**src/rtl/tl_ul_arb2_pkg.sv**
```systemverilog
// tl_ul_arb2_pkg: shared opcodes, beat geometry, FSM state and beat-count helper for tl_ul_arb2
package tl_ul_arb2_pkg;
  localparam logic [2:0] PUT_FULL = 3'd0;
  localparam logic [2:0] PUT_PARTIAL = 3'd1;
  localparam logic [2:0] GET = 3'd4;
  localparam logic [2:0] ACK = 3'd0;
  localparam logic [2:0] ACK_DATA = 3'd1;
  localparam int BEAT_BYTES = 4;
  localparam int BEAT_LG = $clog2(BEAT_BYTES);
  localparam int CNT_W = 4;
  typedef enum logic {IDLE, BURST} state_e;
  // Number of 4-byte beats a transfer of 2**size bytes occupies (1..16 for size 0..6).
  function automatic logic [4:0] beats(input logic [3:0] size);
    return (size <= 4'(BEAT_LG)) ? 5'd1 : 5'd1 << (size - 4'(BEAT_LG));
  endfunction
endpackage

```
**src/rtl/tl_ul_arb2_cnt.sv**
```systemverilog
// tl_ul_arb2_cnt: saturating up/down outstanding-request counter for one master
// Ports: clock, reset_n (async active-low); inc/dec pulses; avail = count below MAX_OUT.
module tl_ul_arb2_cnt import tl_ul_arb2_pkg::*; #(
  parameter int MAX_OUT = 4
) (
  input  logic clock,
  input  logic reset_n,
  input  logic inc,
  input  logic dec,
  output logic avail
);
  localparam logic [CNT_W-1:0] MAX = CNT_W'(MAX_OUT);
  logic [CNT_W-1:0] cnt;
  assign avail = cnt < MAX;
  // Simultaneous inc/dec cancels; decrement of an empty counter (stray D) is ignored.
  always_ff @(posedge clock or negedge reset_n)
    if (!reset_n) cnt <= '0;
    else if (inc && !dec && cnt != MAX) cnt <= cnt + 1'b1;
    else if (dec && !inc && cnt != '0) cnt <= cnt - 1'b1;
endmodule

```
**src/rtl/tl_ul_arb2.sv**
```systemverilog
// tl_ul_arb2: two-master to one-slave TileLink-UL arbiter with burst lock and outstanding limits
// Ports: clock, reset_n (async active-low); m0_a_*/m1_a_* master A channels; s_a_* slave A
// channel with source = {grant_id, master source}; s_d_* slave D channel routed by
// s_d_source[SRC_W] to m0_d_*/m1_d_*.
// Build option: define TL_ARB2_RR_EN for round-robin arbitration, else master 0 has priority.
module tl_ul_arb2 import tl_ul_arb2_pkg::*; #(
  parameter int SRC_W = 2,
  parameter int MAX_OUT = 4
) (
  input  logic             clock,
  input  logic             reset_n,
  input  logic             m0_a_valid,
  output logic             m0_a_ready,
  input  logic [2:0]       m0_a_opcode,
  input  logic [3:0]       m0_a_size,
  input  logic [SRC_W-1:0] m0_a_source,
  input  logic [31:0]      m0_a_address,
  input  logic [3:0]       m0_a_mask,
  input  logic [31:0]      m0_a_data,
  input  logic             m1_a_valid,
  output logic             m1_a_ready,
  input  logic [2:0]       m1_a_opcode,
  input  logic [3:0]       m1_a_size,
  input  logic [SRC_W-1:0] m1_a_source,
  input  logic [31:0]      m1_a_address,
  input  logic [3:0]       m1_a_mask,
  input  logic [31:0]      m1_a_data,
  output logic             s_a_valid,
  input  logic             s_a_ready,
  output logic [2:0]       s_a_opcode,
  output logic [3:0]       s_a_size,
  output logic [SRC_W:0]   s_a_source,
  output logic [31:0]      s_a_address,
  output logic [3:0]       s_a_mask,
  output logic [31:0]      s_a_data,
  input  logic             s_d_valid,
  output logic             s_d_ready,
  input  logic [2:0]       s_d_opcode,
  input  logic [3:0]       s_d_size,
  input  logic [SRC_W:0]   s_d_source,
  input  logic [31:0]      s_d_data,
  input  logic             s_d_denied,
  output logic             m0_d_valid,
  input  logic             m0_d_ready,
  output logic [2:0]       m0_d_opcode,
  output logic [3:0]       m0_d_size,
  output logic [SRC_W-1:0] m0_d_source,
  output logic [31:0]      m0_d_data,
  output logic             m0_d_denied,
  output logic             m1_d_valid,
  input  logic             m1_d_ready,
  output logic [2:0]       m1_d_opcode,
  output logic [3:0]       m1_d_size,
  output logic [SRC_W-1:0] m1_d_source,
  output logic [31:0]      m1_d_data,
  output logic             m1_d_denied
);
  state_e state, state_d;
  logic [3:0] a_beats, a_beats_d, d_beats, d_beats_d;
  logic lock_id, lock_d;
  logic av0, av1, e0, e1, arb_id, gnt, gnt_vld;
  logic a_fire, first_fire, multi, d_sel, d_fire, d_last;
  logic [4:0] a_len, d_len;
  assign e0 = m0_a_valid && av0;
  assign e1 = m1_a_valid && av1;
`ifdef TL_ARB2_RR_EN
  logic rr_ptr;
  assign arb_id = (e0 && e1) ? rr_ptr : e1;
  always_ff @(posedge clock or negedge reset_n)
    if (!reset_n) rr_ptr <= 1'b0;
    else if (first_fire) rr_ptr <= ~gnt;
`else
  assign arb_id = !e0 && e1;
`endif
  // Mid-burst the locked master owns the slave regardless of its outstanding count.
  assign gnt = (state == BURST) ? lock_id : arb_id;
  assign gnt_vld = (state == BURST) ? (lock_id ? m1_a_valid : m0_a_valid) : (e0 || e1);
  // Handshake outputs are forced low while reset is held, independent of the flops.
  assign s_a_valid = reset_n && gnt_vld;
  assign m0_a_ready = reset_n && gnt_vld && s_a_ready && !gnt;
  assign m1_a_ready = reset_n && gnt_vld && s_a_ready && gnt;
  assign s_a_opcode = gnt ? m1_a_opcode : m0_a_opcode;
  assign s_a_size = gnt ? m1_a_size : m0_a_size;
  assign s_a_source = {gnt, gnt ? m1_a_source : m0_a_source};
  assign s_a_address = gnt ? m1_a_address : m0_a_address;
  assign s_a_mask = gnt ? m1_a_mask : m0_a_mask;
  assign s_a_data = gnt ? m1_a_data : m0_a_data;
  assign a_fire = s_a_valid && s_a_ready;
  assign first_fire = a_fire && state == IDLE;
  assign a_len = beats(s_a_size) - 5'd1;
  assign multi = (s_a_opcode == PUT_FULL || s_a_opcode == PUT_PARTIAL) && a_len != 5'd0;
  always_comb begin
    state_d = state;
    a_beats_d = a_beats;
    lock_d = lock_id;
    if (first_fire && multi) begin
      state_d = BURST;
      a_beats_d = a_len[3:0];
      lock_d = gnt;
    end else if (a_fire && state == BURST) begin
      a_beats_d = a_beats - 4'd1;
      state_d = (a_beats == 4'd1) ? IDLE : BURST;
    end
  end
  assign d_sel = s_d_source[SRC_W];
  assign m0_d_valid = reset_n && s_d_valid && !d_sel;
  assign m1_d_valid = reset_n && s_d_valid && d_sel;
  assign s_d_ready = reset_n && (d_sel ? m1_d_ready : m0_d_ready);
  assign d_fire = s_d_valid && s_d_ready;
  assign d_len = (s_d_opcode == ACK_DATA) ? beats(s_d_size) - 5'd1 : 5'd0;
  // d_beats == 0 means no response burst is in flight, so this beat is a first beat.
  assign d_last = (d_beats == 4'd0) ? (d_len == 5'd0) : (d_beats == 4'd1);
  assign d_beats_d = !d_fire ? d_beats : (d_beats == 4'd0) ? d_len[3:0] : d_beats - 4'd1;
  assign m0_d_opcode = s_d_opcode;
  assign m0_d_size = s_d_size;
  assign m0_d_source = s_d_source[SRC_W-1:0];
  assign m0_d_data = s_d_data;
  assign m0_d_denied = s_d_denied;
  assign m1_d_opcode = s_d_opcode;
  assign m1_d_size = s_d_size;
  assign m1_d_source = s_d_source[SRC_W-1:0];
  assign m1_d_data = s_d_data;
  assign m1_d_denied = s_d_denied;
  always_ff @(posedge clock or negedge reset_n)
    if (!reset_n) begin
      state <= IDLE;
      a_beats <= '0;
      lock_id <= 1'b0;
      d_beats <= '0;
    end else begin
      state <= state_d;
      a_beats <= a_beats_d;
      lock_id <= lock_d;
      d_beats <= d_beats_d;
    end
  tl_ul_arb2_cnt #(.MAX_OUT(MAX_OUT)) u_cnt0 (
    .clock(clock), .reset_n(reset_n),
    .inc(first_fire && !gnt), .dec(d_fire && d_last && !d_sel), .avail(av0)
  );
  tl_ul_arb2_cnt #(.MAX_OUT(MAX_OUT)) u_cnt1 (
    .clock(clock), .reset_n(reset_n),
    .inc(first_fire && gnt), .dec(d_fire && d_last && d_sel), .avail(av1)
  );
endmodule

```
**config.mk**
```make
export PLATFORM = asap7
export DESIGN_NAME = tl_ul_arb2
export DESIGN_NICKNAME = d
export VERILOG_FILES = /design/src/rtl/tl_ul_arb2_pkg.sv /design/src/rtl/tl_ul_arb2_cnt.sv /design/src/rtl/tl_ul_arb2.sv
export SDC_FILE = /design/constraint.sdc
export NUM_CORES = 1
export LEC_CHECK = 0
export BUFFER_PORTS_ARGS = -buffer_cell BUFx2_ASAP7_75t_R
export CORE_MARGIN = 1.2
export CORE_UTILIZATION = 33
export CORNER = BC
export CTS_CLUSTER_SIZE = 8
export DETAILED_ROUTE_END_ITERATION = 8
export MAX_ROUTING_LAYER = M5
export PLACE_DENSITY_LB_ADDON = 0.1
export SLEW_MARGIN = 20
export SYNTH_ARGS = -nofsm -noshare
export SYNTH_HDL_FRONTEND = slang
export SYNTH_SLANG_ARGS = --single-unit
```
**constraint.sdc**
```tcl
# times in ps, capacitances in fF
create_clock -name clock -period 365 [get_ports clock]
set_input_delay 73 -clock clock [delete_from_list [all_inputs] [get_ports clock]]
set_output_delay 73 -clock clock [all_outputs]
set_load 2 [all_outputs]
```
==> flow_summary.json, run 1 <==
{
  "yosysTopAreaCellShare": 0.177,
  "p_per_area_mw_per_mm2": 5640,
  "syn2layout_area_growth_pct": 37.4,
  "ys_types": 32,
  "drc": 0,
  "timing.slew.headroom": 0.617,
  "synthTopCellsByArea": "AND2x2, AO21x1, BUFx2",
  "vias": 4444,
  "worstPathArrival_ps": 278,
  "drtIter0Drc": 70,
  "clock-root-buffer": "BUFx4",
  "start_util": 0.338,
  "crit_fanout": 80,
  "grtUsageTotal": 0.126,
  "power.total_w": 0.000325,
  "ctsHoldBuffers": 0,
  "hold_viol": 0,
  "worstSetupEndpointType": "output port",
  "p_seq_frac": 0.301,
  "cts.sinks": 18,
  "numCtsBuffers": 3,
  "die_h_um": 13.7,
  "syn-cell-area_sq_um": 42.0,
  "min_period_ps": 351,
  "ys_ff_latch": 18,
  "htree_levels": 1,
  "grt_pass1_vias": 4175,
  "rsz0062_at_grt": "no",
  "post_cts.repair.setup_buffers": 0,
  "leakagePower_nw": 36.9,
  "clock_latency_ps": 38,
  "final_common_cell": "BUFx2",
  "port_buffers": 267,
  "path_clk_slew_ps": 16,
  "cp.required_ps": 292,
  "p_clk_frac": 0.172,
  "die_x_um": 13.7,
  "ant_nets": 0,
  "maxCapViolCount": 0,
  "finalNonFillerCells": 685,
  "synth.yosys.seq_area_share": 0.162,
  "wl_per_cell_um": 2.33,
  "fmax_mhz": 2850,
  "setup_violations": 0,
  "grt_max_degree": 81,
  "outcome": "finished clean",
  "start_kind": "register",
  "hp-class": "in -> async",
  "viasPerCell": 6.49,
  "power_switching_share": 0.336,
  "firstDrtPassIters": 3,
  "grt_overflow": 0,
  "clk_path_buf_depth": 2,
  "fin_crit_sh": 0.961,
  "cts_resized": 0,
  "criticalPathCategory": "reg -> out",
  "p_int_w": 0.000216,
  "hpwlAfterDp_um": 1380,
  "n_fill_cell": 720,
  "cts_tree": "built",
  "fin_skew_ps": 2.07,
  "netlist_instances": 417,
  "num_antenna_cells": 0,
  "irDropWorstVdd_v": 0.00226,
  "place_congestion": 0.692,
  "dp_cells": 681,
  "p_comb_frac": 0.527,
  "yosys.area.top_type": "AND2x2",
  "switchingPower_w": 0.000109,
  "io-pin-count": 373,
  "grt_pass1_wl_um": 2340,
  "final.setup.tns_ps": 0,
  "dieArea_sq_um": 187,
  "drv_slew": 0,
  "tightest_slew_ps": 122,
  "rows": 41,
  "coreArea_sq_um": 124,
  "most-common-layout-cells": "BUFx2, AND2x2, AO21x1",
  "ys_warn_count": 1,
  "nets": 811,
  "layout-drive-gt1-share": 0.643,
  "syn_area_per_cell_sq_um": 0.101,
  "wirelength_um": 1590
}
[Yosys cell counts, drive strengths merged]
master and instances:
XNOR2 3, AO221 1, INV 18, OA211 7, OAI22 3, AND3 15, FA 2, OR3 7
OA21 4, NOR3 1, BUF 107, NAND3 2, OR5 3, AO21 86, AND2 85, TIEHI 1
AND4 7, OR2 7, NAND2 9, NOR2 9, AOI22 2, OA22 1, OAI21 3, DFFASRHQN 18
AOI211 2, AOI21 12, AO211 2
[path summary, 6_finish.rpt]
| check | depth (start not counted) | slack (ps) | start | endpoint |
|---|---|---|---|---|
| min reg2reg | 1 | 42 | a_beats[1] | a_beats[1] |
| min | 1 | 30 | reset_n | state |
| max in group asynchronous | 2 | 293 | reset_n | a_beats[0] |
| max reg2reg | 8 | 87 | state | a_beats[3] |
| max | 6 | 14 | u_cnt0.cnt[2] | s_a_data[3] |
| min in group clock | 1 | 42 | a_beats[1] | a_beats[1] |
[layer usage]
metal	wire [um]	global-route usage	share of wire
M7	0	-	0
M6	0	-	0
M5	135	0.0451	0.085
M4	249	0.0724	0.16
M3	627	0.163	0.39
M2	580	0.202	0.36
[registers in the layout, summed over array words and instances, names as in the netlist]
signal and flops:
state 1, u_cnt0.cnt 4, lock_id 1, u_cnt1.cnt 4
d_beats 4, a_beats 4
[cell families after synthesis]
family,after synthesis,synth area share
other,1,0.00104
buffers and inverters,125,0.209
and+or+nand+nor,145,0.312
AOI/OAI and AO/OA,123,0.294
DFF,18,0.162
xor gates and xnor gates,3,0.0115
adders and majority gates,2,0.00972
[critical path: stages (launching register included)]
cell and delay (ps):
DFFASRHQNx1 63, NAND3x1 29, AOI21x1 18, BUFx6f 26
AND2x2 33, AO21x1 18, BUFx2 17
[layout make-up]
class	instances	area [sq um]	share of cell area
clock buffer	4	0.481	0.00834
inverter	18	0.802	0.0139
multi-input combinational	273	26.3	0.457
sequential	18	6.82	0.118
tap	82	2.39	0.0414
tie	18	0.787	0.0136
timing repair buffer	272	20.1	0.348
[through the flow]
step                 util  hold slack, ps  cell area (sq um)  worst slack (ps)
floorplan               -            39.7               42.7              75.5
global placement    0.460            42.3               57.2              55.8
detailed placement  0.460            42.3               57.2              53.3
CTS                 0.464            30.2               57.7              34.0
global route        0.464            29.3               57.7              14.7
finish              0.464            30.2               57.7              14.4
[power groups by stage]
stage / logic (W) / clock network, W / registers, W
finish: 0.000171 / 0.0000559 / 0.0000979
global route: 0.000179 / 0.0000592 / 0.0000995
CTS: 0.000173 / 0.0000571 / 0.0000982
detailed placement: 0.000172 / 0 / 0.0000998
global placement: 0.000171 / 0 / 0.0000998
floorplan: 0.000125 / 0 / 0.0000974
No activity file was read; power rests on OpenSTA's default activity.
==> run 2, diff against run 1 <==
- CTS_BUF_LIST: not set -> BUFx16f_ASAP7_75t_R
==> flow_summary.json, run 2 (synthesized netlist as in run 1, its figures left out) <==
{
  "die_h_um": 13.7,
  "wirelength_um": 1590,
  "hpwlAfterDp_um": 1380,
  "worstPathArrival_ps": 268,
  "drtIter0Drc": 79,
  "drv_slew": 0,
  "most-common-layout-cells": "BUFx2, AND2x2, AO21x1",
  "firstDrtPassIters": 2,
  "clk_path_buf_depth": 2,
  "worstSetupEndpointType": "output port",
  "wl_m4_um": 249,
  "cpMaxStageDelayCell": "DFFASRHQNx1",
  "path_clk_slew_ps": 8,
  "hold_viol": 0,
  "cts_resized": 0,
  "criticalPathCategory": "reg -> out",
  "syn2layout_area_growth_pct": 38.7,
  "m2_length_um": 582,
  "switchingPower_w": 0.000117,
  "setup_violations": 0,
  "grt_pass1_vias": 4174,
  "wl_per_cell_um": 2.33,
  "timing.slew.headroom": 0.599,
  "crit_fanout": 80,
  "p_comb_frac": 0.455,
  "ctsHoldBuffers": 0,
  "final.setup.tns_ps": 0,
  "vias": 4432,
  "leakagePower_nw": 37.5,
  "p_seq_frac": 0.262,
  "maxCapViolCount": 0,
  "path_cells": "NAND3x1 -> AOI21x1 -> BUFx6f -> AND2x2 -> AO21x1 -> BUFx2",
  "irDropWorstVdd_v": 0.00371,
  "final_common_cell": "BUFx2",
  "start_util": 0.338,
  "outcome": "finished clean",
  "fin_skew_ps": 1.39,
  "cp.required_ps": 292,
  "rsz0062_at_grt": "no",
  "critical-path-max-stage-delay_ps": 60,
  "num_antenna_cells": 0,
  "ant_nets": 0,
  "regToRegSetupSlack_ps": 87,
  "cts.sinks": 18,
  "drc": 0,
  "final_util": 0.468,
  "p_per_area_mw_per_mm2": 6470,
  "grt_pass1_wl_um": 2350,
  "dieArea_sq_um": 187,
  "htree_levels": 1,
  "post_cts.repair.setup_buffers": 0,
  "layout-drive-gt1-share": 0.643,
  "fmax_mhz": 2930,
  "nets": 811,
  "place_congestion": 0.692,
  "whs_ps": 41.8,
  "io-pin-count": 373,
  "m3WireLength_um": 627,
  "min_period_ps": 341,
  "viasPerCell": 6.47,
  "clock_latency_ps": 28,
  "crit_family": "simple AND/OR/NAND/NOR gates",
  "coreArea_sq_um": 124,
  "grt_max_degree": 81,
  "numCtsBuffers": 3,
  "die_x_um": 13.7,
  "p_clk_frac": 0.284,
  "fin_crit_sh": 0.935,
  "dp_cells": 681,
  "tightest_slew_ps": 128,
  "finalNonFillerCells": 685,
  "clock-root-buffer": "BUFx16f",
  "start_kind": "register",
  "rows": 41,
  "critPathBufInv": 2,
  "cts_tree": "built",
  "port_buffers": 267,
  "hp-class": "reg -> reg",
  "grtUsageTotal": 0.126,
  "grt_overflow": 0,
  "power_switching_share": 0.309,
  "p_int_w": 0.000260
}
==> run 2: changes by cell type in the layout (fill, tap and decap cells not counted), sizes merged <==
cell	before	now
INV	18	19
BUF	276	275
==> run 2: per-stage QoR <==
| stage | instance area [sq um] | power [W] | setup WS, ps |
|---|---|---|---|
| 2_1_floorplan | 42.7 | 0.000222 | 75.5 |
| 3_3_place_gp | 57.2 | 0.000271 | 55.8 |
| 3_5_place_dp | 57.2 | 0.000272 | 53.3 |
| 4_1_cts | 58.2 | 0.000380 | 46.8 |
| 5_1_grt | 58.2 | 0.000390 | 28.3 |
| 6_report | 58.2 | 0.000377 | 23.6 |
==> run 2: worst register-to-register path, stage delays in order (launching register included) <==
cell and delay, ps:
DFFASRHQNx1 59, NOR2x1 26, AOI21x1 21, INVx2 29
BUFx6f 31, AO21x1 19, OA211x2 37, OR3x1 26
OA211x2 25
==> run 2: area by class of cell <==
type	count	area, sq um
Fill cell	716	66.1
Multi-Input combinational cell	273	26.3
Timing Repair Buffer	272	20.1
Sequential cell	18	6.82
Tap cell	82	2.39
Clock buffer	3	0.962
Inverter	18	0.802
Tie cell	18	0.787
Clock inverter	1	0.0583
==> run 2: power by group through the flow <==
| stage | clock, W | combinational (W) | sequential (W) |
|---|---|---|---|
| after floorplan | 0 | 0.000125 | 0.0000974 |
| after global placement | 0 | 0.000171 | 0.0000998 |
| after detailed placement | 0 | 0.000172 | 0.0000998 |
| after CTS | 0.000108 | 0.000173 | 0.0000989 |
| after global routing | 0.000111 | 0.000179 | 0.000100 |
| final | 0.000107 | 0.000172 | 0.0000986 |
==> run 2: per-layer routing <==
| metal | part of all wire | global-route usage |
|---|---|---|
| M2 | 0.37 | 0.203 |
| M3 | 0.39 | 0.163 |
| M4 | 0.16 | 0.0731 |
| M5 | 0.085 | 0.0445 |
| M6 | 0 | - |
| M7 | 0 | - |
==> run 2: worst paths after layout <==
kind,startpoint,end,cells past startpoint
hold / removal,a_beats[1],a_beats[1],1
max in group asynchronous,reset_n,u_cnt0.cnt[2],2
setup / recovery,u_cnt0.cnt[2],s_a_data[3],6
hold reg to reg,a_beats[1],a_beats[1],1
setup reg to reg,state,a_beats[3],8
min in group asynchronous,reset_n,state,1
==> run 3, diff against run 2 <==
- ABC_AREA: not set -> 1
==> flow_summary.json, run 3 <==
{
  "outcome": "finished clean",
  "fmax_mhz": 3050,
  "worstSetupEndpointType": "output port",
  "numCtsBuffers": 3,
  "ctsHoldBuffers": 0,
  "synthTopCellsByCount": "BUFx2, AND2x2, AO21x1",
  "cts.sinks": 18,
  "min_to": "u_cnt1.cnt[1]",
  "wl_per_cell_um": 2.28,
  "wl_m4_um": 267,
  "num_antenna_cells": 0,
  "synth_flop_cell": "DFFASRHQNx1",
  "irDropWorstVdd_v": 0.00306,
  "timing.slew.headroom": 0.652,
  "grt_pass1_wl_um": 2330,
  "fin_skew_ps": 1.35,
  "p_clk_frac": 0.203,
  "post_cts.repair.setup_buffers": 0,
  "power.total_w": 0.000515,
  "hp-class": "reg -> reg",
  "maxCapViolCount": 0,
  "path_cells": "NOR2x2 -> INVx2 -> OAI21x1 -> BUFx6f -> AND2x2 -> AO21x1 -> BUFx2",
  "path_clk_slew_ps": 7,
  "cts_resized": 0,
  "ys_async_sr_fraction": 1.00,
  "m3WireLength_um": 647,
  "wirelength_um": 1650,
  "netlist_instances": 452,
  "final.setup.tns_ps": 0,
  "viasPerCell": 6.35,
  "cp.required_ps": 292,
  "grt_overflow": 0,
  "port_buffers": 267,
  "synthTopCellsByArea": "BUFx2, AND2x2, AO21x1",
  "final_common_cell": "BUFx2",
  "cpMaxStageDelayCell": "DFFASRHQNx1",
  "critical-path-max-stage-delay_ps": 73,
  "r2r-start": "state",
  "hold_start": "u_cnt1.cnt[1]",
  "ant_nets": 0,
  "finalNonFillerCells": 725,
  "syn_area_per_cell_sq_um": 0.0991,
  "p_comb_frac": 0.501,
  "worstPathArrival_ps": 254,
  "grt_pass1_vias": 4197,
  "grt_max_degree": 52,
  "drc": 0,
  "cts_tree": "built",
  "io-pin-count": 373,
  "ys_types": 27,
  "most-common-layout-cells": "BUFx2, AND2x2, AO21x1",
  "m2_length_um": 543,
  "p_per_area_mw_per_mm2": 8400,
  "firstDrtPassIters": 4,
  "leakagePower_nw": 37.1,
  "power_switching_share": 0.364,
  "reg2regPathDepth": 11,
  "p_int_w": 0.000327,
  "fin_crit_sh": 0.897,
  "clock-root-buffer": "BUFx16f",
  "coreArea_sq_um": 131,
  "place_ws_ps": 62.9,
  "ys_ff_latch": 18,
  "criticalPathCategory": "reg -> out",
  "place_congestion": 0.750,
  "vias": 4606,
  "final_util": 0.468,
  "syn2layout_area_growth_pct": 36.9,
  "clk_path_buf_depth": 2,
  "hpwlAfterDp_um": 1440,
  "clock_latency_ps": 29,
  "switchingPower_w": 0.000187,
  "nets": 850,
  "hold_viol": 0,
  "hold_depth": 1,
  "drtIter0Drc": 94,
  "start_util": 0.342,
  "grtUsageTotal": 0.123,
  "htree_levels": 1,
  "yosys.area.top_type": "BUFx2",
  "tightest_slew_ps": 111,
  "synth_most_common_cell": "BUFx2",
  "die_x_um": 14.0,
  "rsz0062_at_grt": "no",
  "min_period_ps": 327,
  "syn-cell-area_sq_um": 44.8,
  "drv_slew": 0,
  "regToRegSetupSlack_ps": 78,
  "r2r_end": "a_beats[3]",
  "setup_violations": 0,
  "start_kind": "register",
  "die_h_um": 14.0,
  "dp_cells": 722,
  "setup_ws_ps": 37.5,
  "layout-drive-gt1-share": 0.588,
  "p_seq_frac": 0.297,
  "crit_fanout": 49,
  "yosysTopAreaCellShare": 0.163,
  "synth.yosys.seq_area_share": 0.152,
  "rows": 42,
  "dieArea_sq_um": 197,
  "ys_warn_count": 1
}
## run 3: cell count changes after synthesis, sizes merged, moves of 6 or more
cell | before | now
AND2 | 85 | 79
AND3 | 15 | 7
AND4 | 7 | 1
AO21 | 86 | 79
INV | 18 | 39
NAND2 | 9 | 45
NOR2 | 9 | 25
OA211 | 7 | 0
OAI21 | 3 | 16
OR3 | 7 | 1
XOR2 | 0 | 7
## run 3: kinds of logic (layout without fill, tap and decap cells)
| group | Yosys count | in the layout | share of synthesized area |
|---|---|---|---|
| other | 1 | 18 | 0.000977 |
| AND/OR/NAND/NOR | 167 | 167 | 0.351 |
| XOR/XNOR | 7 | 7 | 0.0251 |
| flip-flops | 18 | 18 | 0.152 |
| adder cells (fa/ha/maj) | 2 | 2 | 0.00912 |
| AO/OA/AOI/OAI | 115 | 115 | 0.251 |
| buffers and inverters | 142 | 314 | 0.210 |
## run 3: worst max path at each step
| stage | startpoint | endpoint | slack [ps] | cells after the start |
|---|---|---|---|---|
| floorplan | m0_a_valid | s_a_data[23] | 63 | 8 |
| global placement | m0_a_valid | s_a_data[31] | 63 | 8 |
| detailed placement | m0_a_valid | s_a_data[31] | 63 | 8 |
| CTS | state | s_a_data[31] | 46 | 7 |
| global route | state | s_a_data[31] | 29 | 7 |
| finish | state | s_a_data[31] | 38 | 7 |
## run 3: metal layers
layer  share of wire  track usage
M5              0.12       0.0516
M6                 0            -
M4              0.16       0.0540
M7                 0            -
M3              0.39        0.168
M2              0.33        0.195
## run 3: power groups by stage
stage | Clock [W] | Combinational (W) | Sequential (W)
after floorplan | 0 | 0.000207 | 0.000148
after global placement | 0 | 0.000257 | 0.000153
after global routing | 0.000108 | 0.000270 | 0.000155
after CTS | 0.000106 | 0.000259 | 0.000153
after detailed placement | 0 | 0.000258 | 0.000154
final | 0.000104 | 0.000258 | 0.000153
## run 3: stage by stage
stage                     cell area [sq um]  hold slack [ps]
after global placement                 60.3             41.1
final                                  61.3             41.5
after global routing                   61.3             42.9
after CTS                              61.3             42.0
after floorplan                        45.5             39.5
after detailed placement               60.3             41.6
## run 3: critical path, delay by kind of cell, from the launching register on
family / cells / cell delay (ps)
buffers and inverters: 3 / 50
AND/OR/NAND/NOR: 2 / 49
flip-flops: 1 / 73
AO/OA/AOI/OAI: 2 / 30
## run 3: layout make-up
class	count	area [sq um]
fillers	732	69.8
multi-input cells	291	28.5
repair buffers	272	20.0
flip-flops and latches	18	6.82
well taps	84	2.45
inverters	39	1.74
clock buffers	3	0.962
tie cells	18	0.787
